--- src/rtl/tlc_pkg.sv ---
// Shared types and constants for the traffic light controller.
// The WALK state exists only when TLC_WALK_EN is defined.
package tlc_pkg;

  typedef enum logic [2:0] {
    ALL_RED_A   = 3'd0,
    MAIN_GREEN  = 3'd1,
    MAIN_YELLOW = 3'd2,
    ALL_RED_B   = 3'd3,
    SIDE_GREEN  = 3'd4,
    SIDE_YELLOW = 3'd5
`ifdef TLC_WALK_EN
    , WALK      = 3'd6
`endif
  } state_t;

  localparam int unsigned LB_RM = 6;
  localparam int unsigned LB_YM = 5;
  localparam int unsigned LB_GM = 4;
  localparam int unsigned LB_RS = 3;
  localparam int unsigned LB_YS = 2;
  localparam int unsigned LB_GS = 1;
  localparam int unsigned LB_W  = 0;

  localparam logic [6:0] LT_ALL_RED_A   = 7'b1001000;
  localparam logic [6:0] LT_ALL_RED_B   = 7'b1001000;
  localparam logic [6:0] LT_MAIN_GREEN  = 7'b0011000;
  localparam logic [6:0] LT_MAIN_YELLOW = 7'b0101000;
  localparam logic [6:0] LT_SIDE_GREEN  = 7'b1000010;
  localparam logic [6:0] LT_SIDE_YELLOW = 7'b1000100;
  localparam logic [6:0] LT_WALK        = 7'b1001001;

  function automatic logic [6:0] lights_of(input state_t s);
    logic [6:0] l;
    l = LT_ALL_RED_A;
    case (s)
      ALL_RED_A:   l = LT_ALL_RED_A;
      MAIN_GREEN:  l = LT_MAIN_GREEN;
      MAIN_YELLOW: l = LT_MAIN_YELLOW;
      ALL_RED_B:   l = LT_ALL_RED_B;
      SIDE_GREEN:  l = LT_SIDE_GREEN;
      SIDE_YELLOW: l = LT_SIDE_YELLOW;
`ifdef TLC_WALK_EN
      WALK:        l = LT_WALK;
`endif
      default:     l = LT_ALL_RED_A;
    endcase
    return l;
  endfunction

endpackage

--- src/rtl/phase_timer.sv ---
// Tick-gated phase counter: clears on clr, saturates at limit-1, and flags
// expiry on a tick at the last count. A limit of 0 behaves as 1.
module phase_timer (
  input  logic       clk,
  input  logic       rst_n,
  input  logic       clr,
  input  logic       tick,
  input  logic [7:0] limit,
  output logic       done
);

  logic [7:0] count;
  logic [7:0] last;

  assign last = (limit == 8'd0) ? 8'd0 : limit - 8'd1;
  assign done = tick && (count == last);

  always_ff @(posedge clk or negedge rst_n) begin
    if (!rst_n) begin
      count <= 8'd0;
    end else if (clr) begin
      count <= 8'd0;
    end else if (tick && (count < last)) begin
      count <= count + 8'd1;
    end
  end

endmodule

--- src/rtl/traffic_fsm.sv ---
// Two-road traffic light controller with optional pedestrian phase.
// Define TLC_WALK_EN to build the WALK state and pedestrian request latch.
module traffic_fsm
  import tlc_pkg::*;
#(
  parameter logic [7:0] T_MG   = 8'd8,
  parameter logic [7:0] T_Y    = 8'd3,
  parameter logic [7:0] T_AR   = 8'd1,
  parameter logic [7:0] T_SG   = 8'd5,
  parameter logic [7:0] T_WALK = 8'd5
) (
  input  logic       clk,
  input  logic       rst_n,
  input  logic       tick,
  input  logic       side_req,
  input  logic       walk_req,
  output logic [6:0] lights
);

  state_t     state;
  state_t     state_next;
  logic [6:0] lights_next;
  logic [7:0] limit;
  logic       done;
  logic       walk_pend;
  logic [1:0] rst_sync;
  logic       rst_core_n;

  // Assert immediately, release two clocks after rst_n rises.
  always_ff @(posedge clk or negedge rst_n) begin
    if (!rst_n) rst_sync <= 2'b00;
    else        rst_sync <= {rst_sync[0], 1'b1};
  end
  assign rst_core_n = rst_sync[1];

  phase_timer u_timer (
    .clk   (clk),
    .rst_n (rst_core_n),
    .clr   (state_next != state),
    .tick  (tick),
    .limit (limit),
    .done  (done)
  );

`ifdef TLC_WALK_EN
  // A new request wins over the clear so a press during WALK is kept.
  always_ff @(posedge clk or negedge rst_core_n) begin
    if (!rst_core_n)                               walk_pend <= 1'b0;
    else if (walk_req)                             walk_pend <= 1'b1;
    else if (state_next == WALK && state != WALK)  walk_pend <= 1'b0;
  end
`else
  logic unused_walk_req;
  assign unused_walk_req = walk_req;
  assign walk_pend       = 1'b0;
`endif

  always_ff @(posedge clk or negedge rst_core_n) begin
    if (!rst_core_n) begin
      state  <= ALL_RED_A;
      lights <= LT_ALL_RED_A;
    end else begin
      state  <= state_next;
      lights <= lights_next;
    end
  end

  always_comb begin
    state_next = state;
    unique case (state)
      ALL_RED_A:   if (done) state_next = MAIN_GREEN;
      MAIN_GREEN:  if (done && (side_req || walk_pend)) state_next = MAIN_YELLOW;
      MAIN_YELLOW: if (done) state_next = ALL_RED_B;
`ifdef TLC_WALK_EN
      ALL_RED_B:   if (done) state_next = walk_pend ? WALK : SIDE_GREEN;
      WALK:        if (done) state_next = ALL_RED_A;
`else
      ALL_RED_B:   if (done) state_next = SIDE_GREEN;
`endif
      SIDE_GREEN:  if (done) state_next = SIDE_YELLOW;
      SIDE_YELLOW: if (done) state_next = ALL_RED_A;
      default:     state_next = ALL_RED_A;
    endcase
  end

  // Lights are decoded from the next state so they flip on the transition edge.
  always_comb begin
    lights_next = lights_of(state_next);
    limit       = T_AR;
    unique case (state)
      MAIN_GREEN:               limit = T_MG;
      MAIN_YELLOW, SIDE_YELLOW: limit = T_Y;
      SIDE_GREEN:               limit = T_SG;
`ifdef TLC_WALK_EN
      WALK:                     limit = T_WALK;
`endif
      default:                  limit = T_AR;
    endcase
  end

endmodule
--- config.mk ---
export PLATFORM = ihp-sg13g2
export DESIGN_NAME = traffic_fsm
export DESIGN_NICKNAME = d
export VERILOG_FILES = /design/src/rtl/tlc_pkg.sv /design/src/rtl/phase_timer.sv /design/src/rtl/traffic_fsm.sv
export SDC_FILE = /design/constraint.sdc
export NUM_CORES = 1
export LEC_CHECK = 0
export ABC_AREA = 1
export BUFFER_PORTS_ARGS = -buffer_cell sg13g2_buf_2
export CAP_MARGIN = 20
export CORE_AREA = 30 30 93 96
export CTS_CLUSTER_DIAMETER = 200
export DETAILED_ROUTE_END_ITERATION = 7
export DIE_AREA = 0 0 123 126
export PLACE_DENSITY = 0.75
export SKIP_CTS_REPAIR_TIMING = 1
export SLEW_MARGIN = 20
export SYNTH_ARGS = -nofsm -noshare
export SYNTH_HDL_FRONTEND = slang
export SYNTH_SLANG_ARGS = --single-unit
--- constraint.sdc ---
create_clock -name clk -period 1.86 [get_ports clk]
set_clock_uncertainty 0.15 [all_clocks]
set_input_delay 0.186 -clock clk [delete_from_list [all_inputs] [get_ports clk]]
set_output_delay 0.186 -clock clk [all_outputs]
set_load 0.005 [all_outputs]
==> impl_metrics.xml <==
<?xml version="1.0" encoding="UTF-8"?>
<metrics>
  <group name="timing">
    <metric name="setup_viol_count_final" unit="">0</metric>
    <metric name="hold_slack" unit="ps">51.2</metric>
    <metric name="final_count_of_hold_timing_violations" unit="">0</metric>
    <metric name="final.period_utilization" unit="">0.941</metric>
    <metric name="max_freq" unit="MHz">571</metric>
    <metric name="timing.max_slew.rel_slack" unit="">0.913</metric>
    <metric name="worst_pin_slew" unit="ps">217</metric>
    <metric name="maxSlewViolCount" unit="">0</metric>
    <metric name="fin_crit" unit="ps">1750</metric>
    <metric name="pins_over_their_fanout_limit" unit="">0</metric>
  </group>
  <group name="layout">
    <metric name="filler_cell_count" unit="">243</metric>
    <metric name="top_library_cells_by_usage_in_the_layout_fill_and_taps_aside" unit="">sg13g2_dfrbpq_1 (17), sg13g2_inv_1 (16), sg13g2_nand2_1 (14), sg13g2_buf_2 (14), sg13g2_nand3_1 (13)</metric>
    <metric name="insertedDiodeCount" unit="">0</metric>
    <metric name="final_net_count" unit="">136</metric>
    <metric name="fin_cells" unit="">130</metric>
    <metric name="multi_input_comb_area" unit="µm²">617</metric>
    <metric name="register_area" unit="µm²">934</metric>
    <metric name="final_common_cell" unit="">sg13g2_dfrbpq_1</metric>
    <metric name="fraction_of_final_layout_cells_sized_beyond_drive_strength_1" unit="">0.269</metric>
    <metric name="areaGrowthSynthToFinish" unit="%">12.8</metric>
    <metric name="layout.cell_area.non_filler" unit="µm²">1880</metric>
  </group>
  <group name="power_and_ir_drop">
    <metric name="max-vdd-ir-drop" unit="mV">4.43</metric>
    <metric name="power.density_cell_area" unit="nW/µm²">717</metric>
    <metric name="cellLeakagePower" unit="µW">0.140</metric>
  </group>
  <group name="clock_tree">
    <metric name="h_tree_levels" unit="">2</metric>
    <metric name="cts_root_buf" unit="">sg13g2_buf_2</metric>
    <metric name="cts.clk_slew.worst_paths" unit="ps">60</metric>
    <metric name="clock-sinks" unit="">19</metric>
    <metric name="clock_latency" unit="ps">200</metric>
    <metric name="max-clock-path-buffers" unit="">2</metric>
    <metric name="tritoncts" unit="">done</metric>
    <metric name="cts_made_buffers" unit="">5</metric>
  </group>
  <group name="synthesis">
    <metric name="synth-xor-area-share" unit="">0.00870</metric>
    <metric name="yosysWarnings" unit="">1</metric>
    <metric name="synth_comb_area_leader" unit="">simple AND/OR/NAND/NOR gates</metric>
    <metric name="synth.distinct_cells" unit="">21</metric>
    <metric name="syn_avg_cell_area" unit="µm²">15.6</metric>
    <metric name="synth.cell_area" unit="µm²">1670</metric>
    <metric name="syn-instance-count" unit="">107</metric>
    <metric name="synth_compound_area_frac" unit="">0.0196</metric>
    <metric name="yosys_register_bits" unit="">19</metric>
    <metric name="synthSimpleGateAreaFrac" unit="">0.335</metric>
    <metric name="synth_nets" unit="">112</metric>
    <metric name="synth_sequential_area_ratio" unit="">0.558</metric>
    <metric name="yosys-mux-area-fraction" unit="">0</metric>
  </group>
  <group name="placement">
    <metric name="postPlaceCellArea" unit="µm²">1760</metric>
    <metric name="buffer_ports.inserted" unit="">9</metric>
    <metric name="placed_instances" unit="">117</metric>
    <metric name="gp_congestion" unit="">0.489</metric>
    <metric name="post-dp-hpwl" unit="µm">1980</metric>
  </group>
  <group name="die">
    <metric name="die_area" unit="µm²">15500</metric>
    <metric name="start_util" unit="">0.416</metric>
    <metric name="tap-cell-count" unit="">0</metric>
    <metric name="placementRows" unit="">17</metric>
    <metric name="floorplan.core_area" unit="µm²">4010</metric>
    <metric name="floorplan.die.width" unit="µm">123</metric>
    <metric name="floorplan.io_pins" unit="">12</metric>
    <metric name="overall_die_height" unit="µm">126</metric>
  </group>
  <group name="critical_path">
    <metric name="worst_r2r_startpoint" unit="">state[2]</metric>
    <metric name="worstPathArrival" unit="ps">1660</metric>
    <metric name="crit_start" unit="">state[2]</metric>
    <metric name="critical_path_required" unit="ps">1770</metric>
    <metric name="timing.critical_path.to_type" unit="">register</metric>
    <metric name="timing.critical_path.from_type" unit="">register</metric>
    <metric name="path_class" unit="">register to register</metric>
    <metric name="critPathMaxFanout" unit="">8</metric>
  </group>
  <group name="global_route">
    <metric name="grt_use_metal4" unit="">0</metric>
    <metric name="grt_util_metal3" unit="">0.0401</metric>
    <metric name="metal2_usage" unit="">0.0589</metric>
    <metric name="busiest_layer" unit="">Metal2</metric>
    <metric name="grt_max_degree" unit="">9</metric>
    <metric name="wire_length_of_the_first_global_routing_pass" unit="µm">4060</metric>
    <metric name="globalRouteOverflowTotal" unit="">0</metric>
    <metric name="grtUsageTotal" unit="">0.0242</metric>
    <metric name="grt_antenna_before_repair" unit="">0</metric>
    <metric name="first_global_vias" unit="">661</metric>
  </group>
  <group name="route">
    <metric name="postRouteAntennaNets" unit="">0</metric>
    <metric name="drt_drc_violations_left" unit="">0</metric>
    <metric name="dr_iter_0_viols" unit="">83</metric>
    <metric name="metal4_length" unit="µm">138</metric>
    <metric name="detailedRoute.firstPassIterationCount" unit="">4</metric>
    <metric name="wl_metal3" unit="µm">1120</metric>
    <metric name="num_vias" unit="">736</metric>
    <metric name="metal2Wirelength" unit="µm">1480</metric>
    <metric name="totalWireLength" unit="µm">2740</metric>
    <metric name="vias_per_cell" unit="">5.66</metric>
    <metric name="route.detailed.wl_per_inst" unit="µm">21.1</metric>
  </group>
  <group name="hold_path">
    <metric name="hold_path_class" unit="">register to register</metric>
    <metric name="hp-start" unit="">rst_sync[0]</metric>
  </group>
  <group name="flow_run">
    <metric name="cap_viol_max_count" unit="">0</metric>
  </group>
  <group name="status">
    <metric name="run_status" unit="">finished clean</metric>
  </group>
</metrics>
[power breakdown]
group          switching, µW  internal, µW  total, µW
sequential              44.3           688        733
clock                   84.5          54.9        140
combinational            302           175        477
[layer usage]
layer	up-vias	share of wire
Metal5	-	0
Metal1	394	-
Metal4	0	0.050
Metal3	27	0.41
Metal2	315	0.54
[registers in the layout (all words and copies together) (netlist names)]
name and cells:
u_timer.count 8, lights 6, state 3, rst_sync 2
[cell usage after synthesis]
cell type | instances | area [µm²]
sg13g2_tielo | 1 | 7.26
sg13g2_inv_1 | 15 | 81.6
sg13g2_nand2b_1 | 1 | 9.07
sg13g2_o21ai_1 | 1 | 9.07
sg13g2_nand2_1 | 16 | 116
sg13g2_inv_2 | 1 | 7.26
sg13g2_nand3_1 | 13 | 118
sg13g2_inv_4 | 2 | 21.8
sg13g2_nor2_1 | 5 | 36.3
sg13g2_nand4_1 | 2 | 21.8
sg13g2_a21oi_2 | 1 | 14.5
sg13g2_nand2_2 | 8 | 87.1
sg13g2_xnor2_1 | 1 | 14.5
sg13g2_nor2_2 | 4 | 43.5
sg13g2_buf_1 | 1 | 7.26
sg13g2_tiehi | 1 | 7.26
sg13g2_nor2b_1 | 2 | 18.1
sg13g2_a21oi_1 | 1 | 9.07
sg13g2_dfrbpq_1 | 19 | 931
sg13g2_and2_1 | 2 | 18.1
sg13g2_nor3_1 | 10 | 90.7
[logic make-up (layout without fill, tap and decap cells)]
logic type | count (synthesis) | count (layout)
DFF | 19 | 19
AOI/OAI and AO/OA | 3 | 3
other | 2 | 2
xor gates and xnor gates | 1 | 1
buffers and inverters | 19 | 42
and+or+nand+nor | 63 | 63
[final timing paths]
| path | end | slack [ps] | cells after the start |
|---|---|---|---|
| max | u_timer.count[4] | 110 | 14 |
| max in group asynchronous | u_timer.count[5] | 1120 | 1 |
| max reg2reg | u_timer.count[4] | 110 | 14 |
| min in group asynchronous | state[1] | 160 | 0 |
| min reg2reg | rst_sync[1] | 50 | 0 |
| min | rst_sync[1] | 50 | 0 |
[metrics by stage]
step / utilization / TNS [ps] / total power, µW / setup slack [ps]
after global placement: 0.438 / 0 / 1160 / 173
after global routing: 0.470 / -257 / 1430 / -47.6
after detailed placement: 0.438 / 0 / 1180 / 115
after floorplan: - / 0 / 1050 / 397
final: 0.470 / 0 / 1350 / 110
after CTS: 0.451 / 0 / 1310 / 73.6
[final cells by class]
class                      instances  area share
sequential                        19       0.496
multi-input combinational         67       0.328
timing repair buffer              18      0.0829
inverter                          18      0.0588
clock buffer                       5      0.0241
tie                                2     0.00771
clock inverter                     1     0.00289
[worst max-delay path, cell delays in order (launching register included)]
cell	delay [ps]
sg13g2_dfrbpq_1	230
sg13g2_inv_4	50
sg13g2_nand3_1	140
sg13g2_buf_1	110
sg13g2_nand2_2	30
sg13g2_nand2_2	60
sg13g2_nor2_2	70
sg13g2_nand3_1	170
sg13g2_nand2_1	100
sg13g2_nand2_2	70
sg13g2_nor2_2	80
sg13g2_nand2_2	100
sg13g2_nand2_2	50
sg13g2_nand2_2	110
sg13g2_nor3_1	110
(Power assumes the default switching activity.)
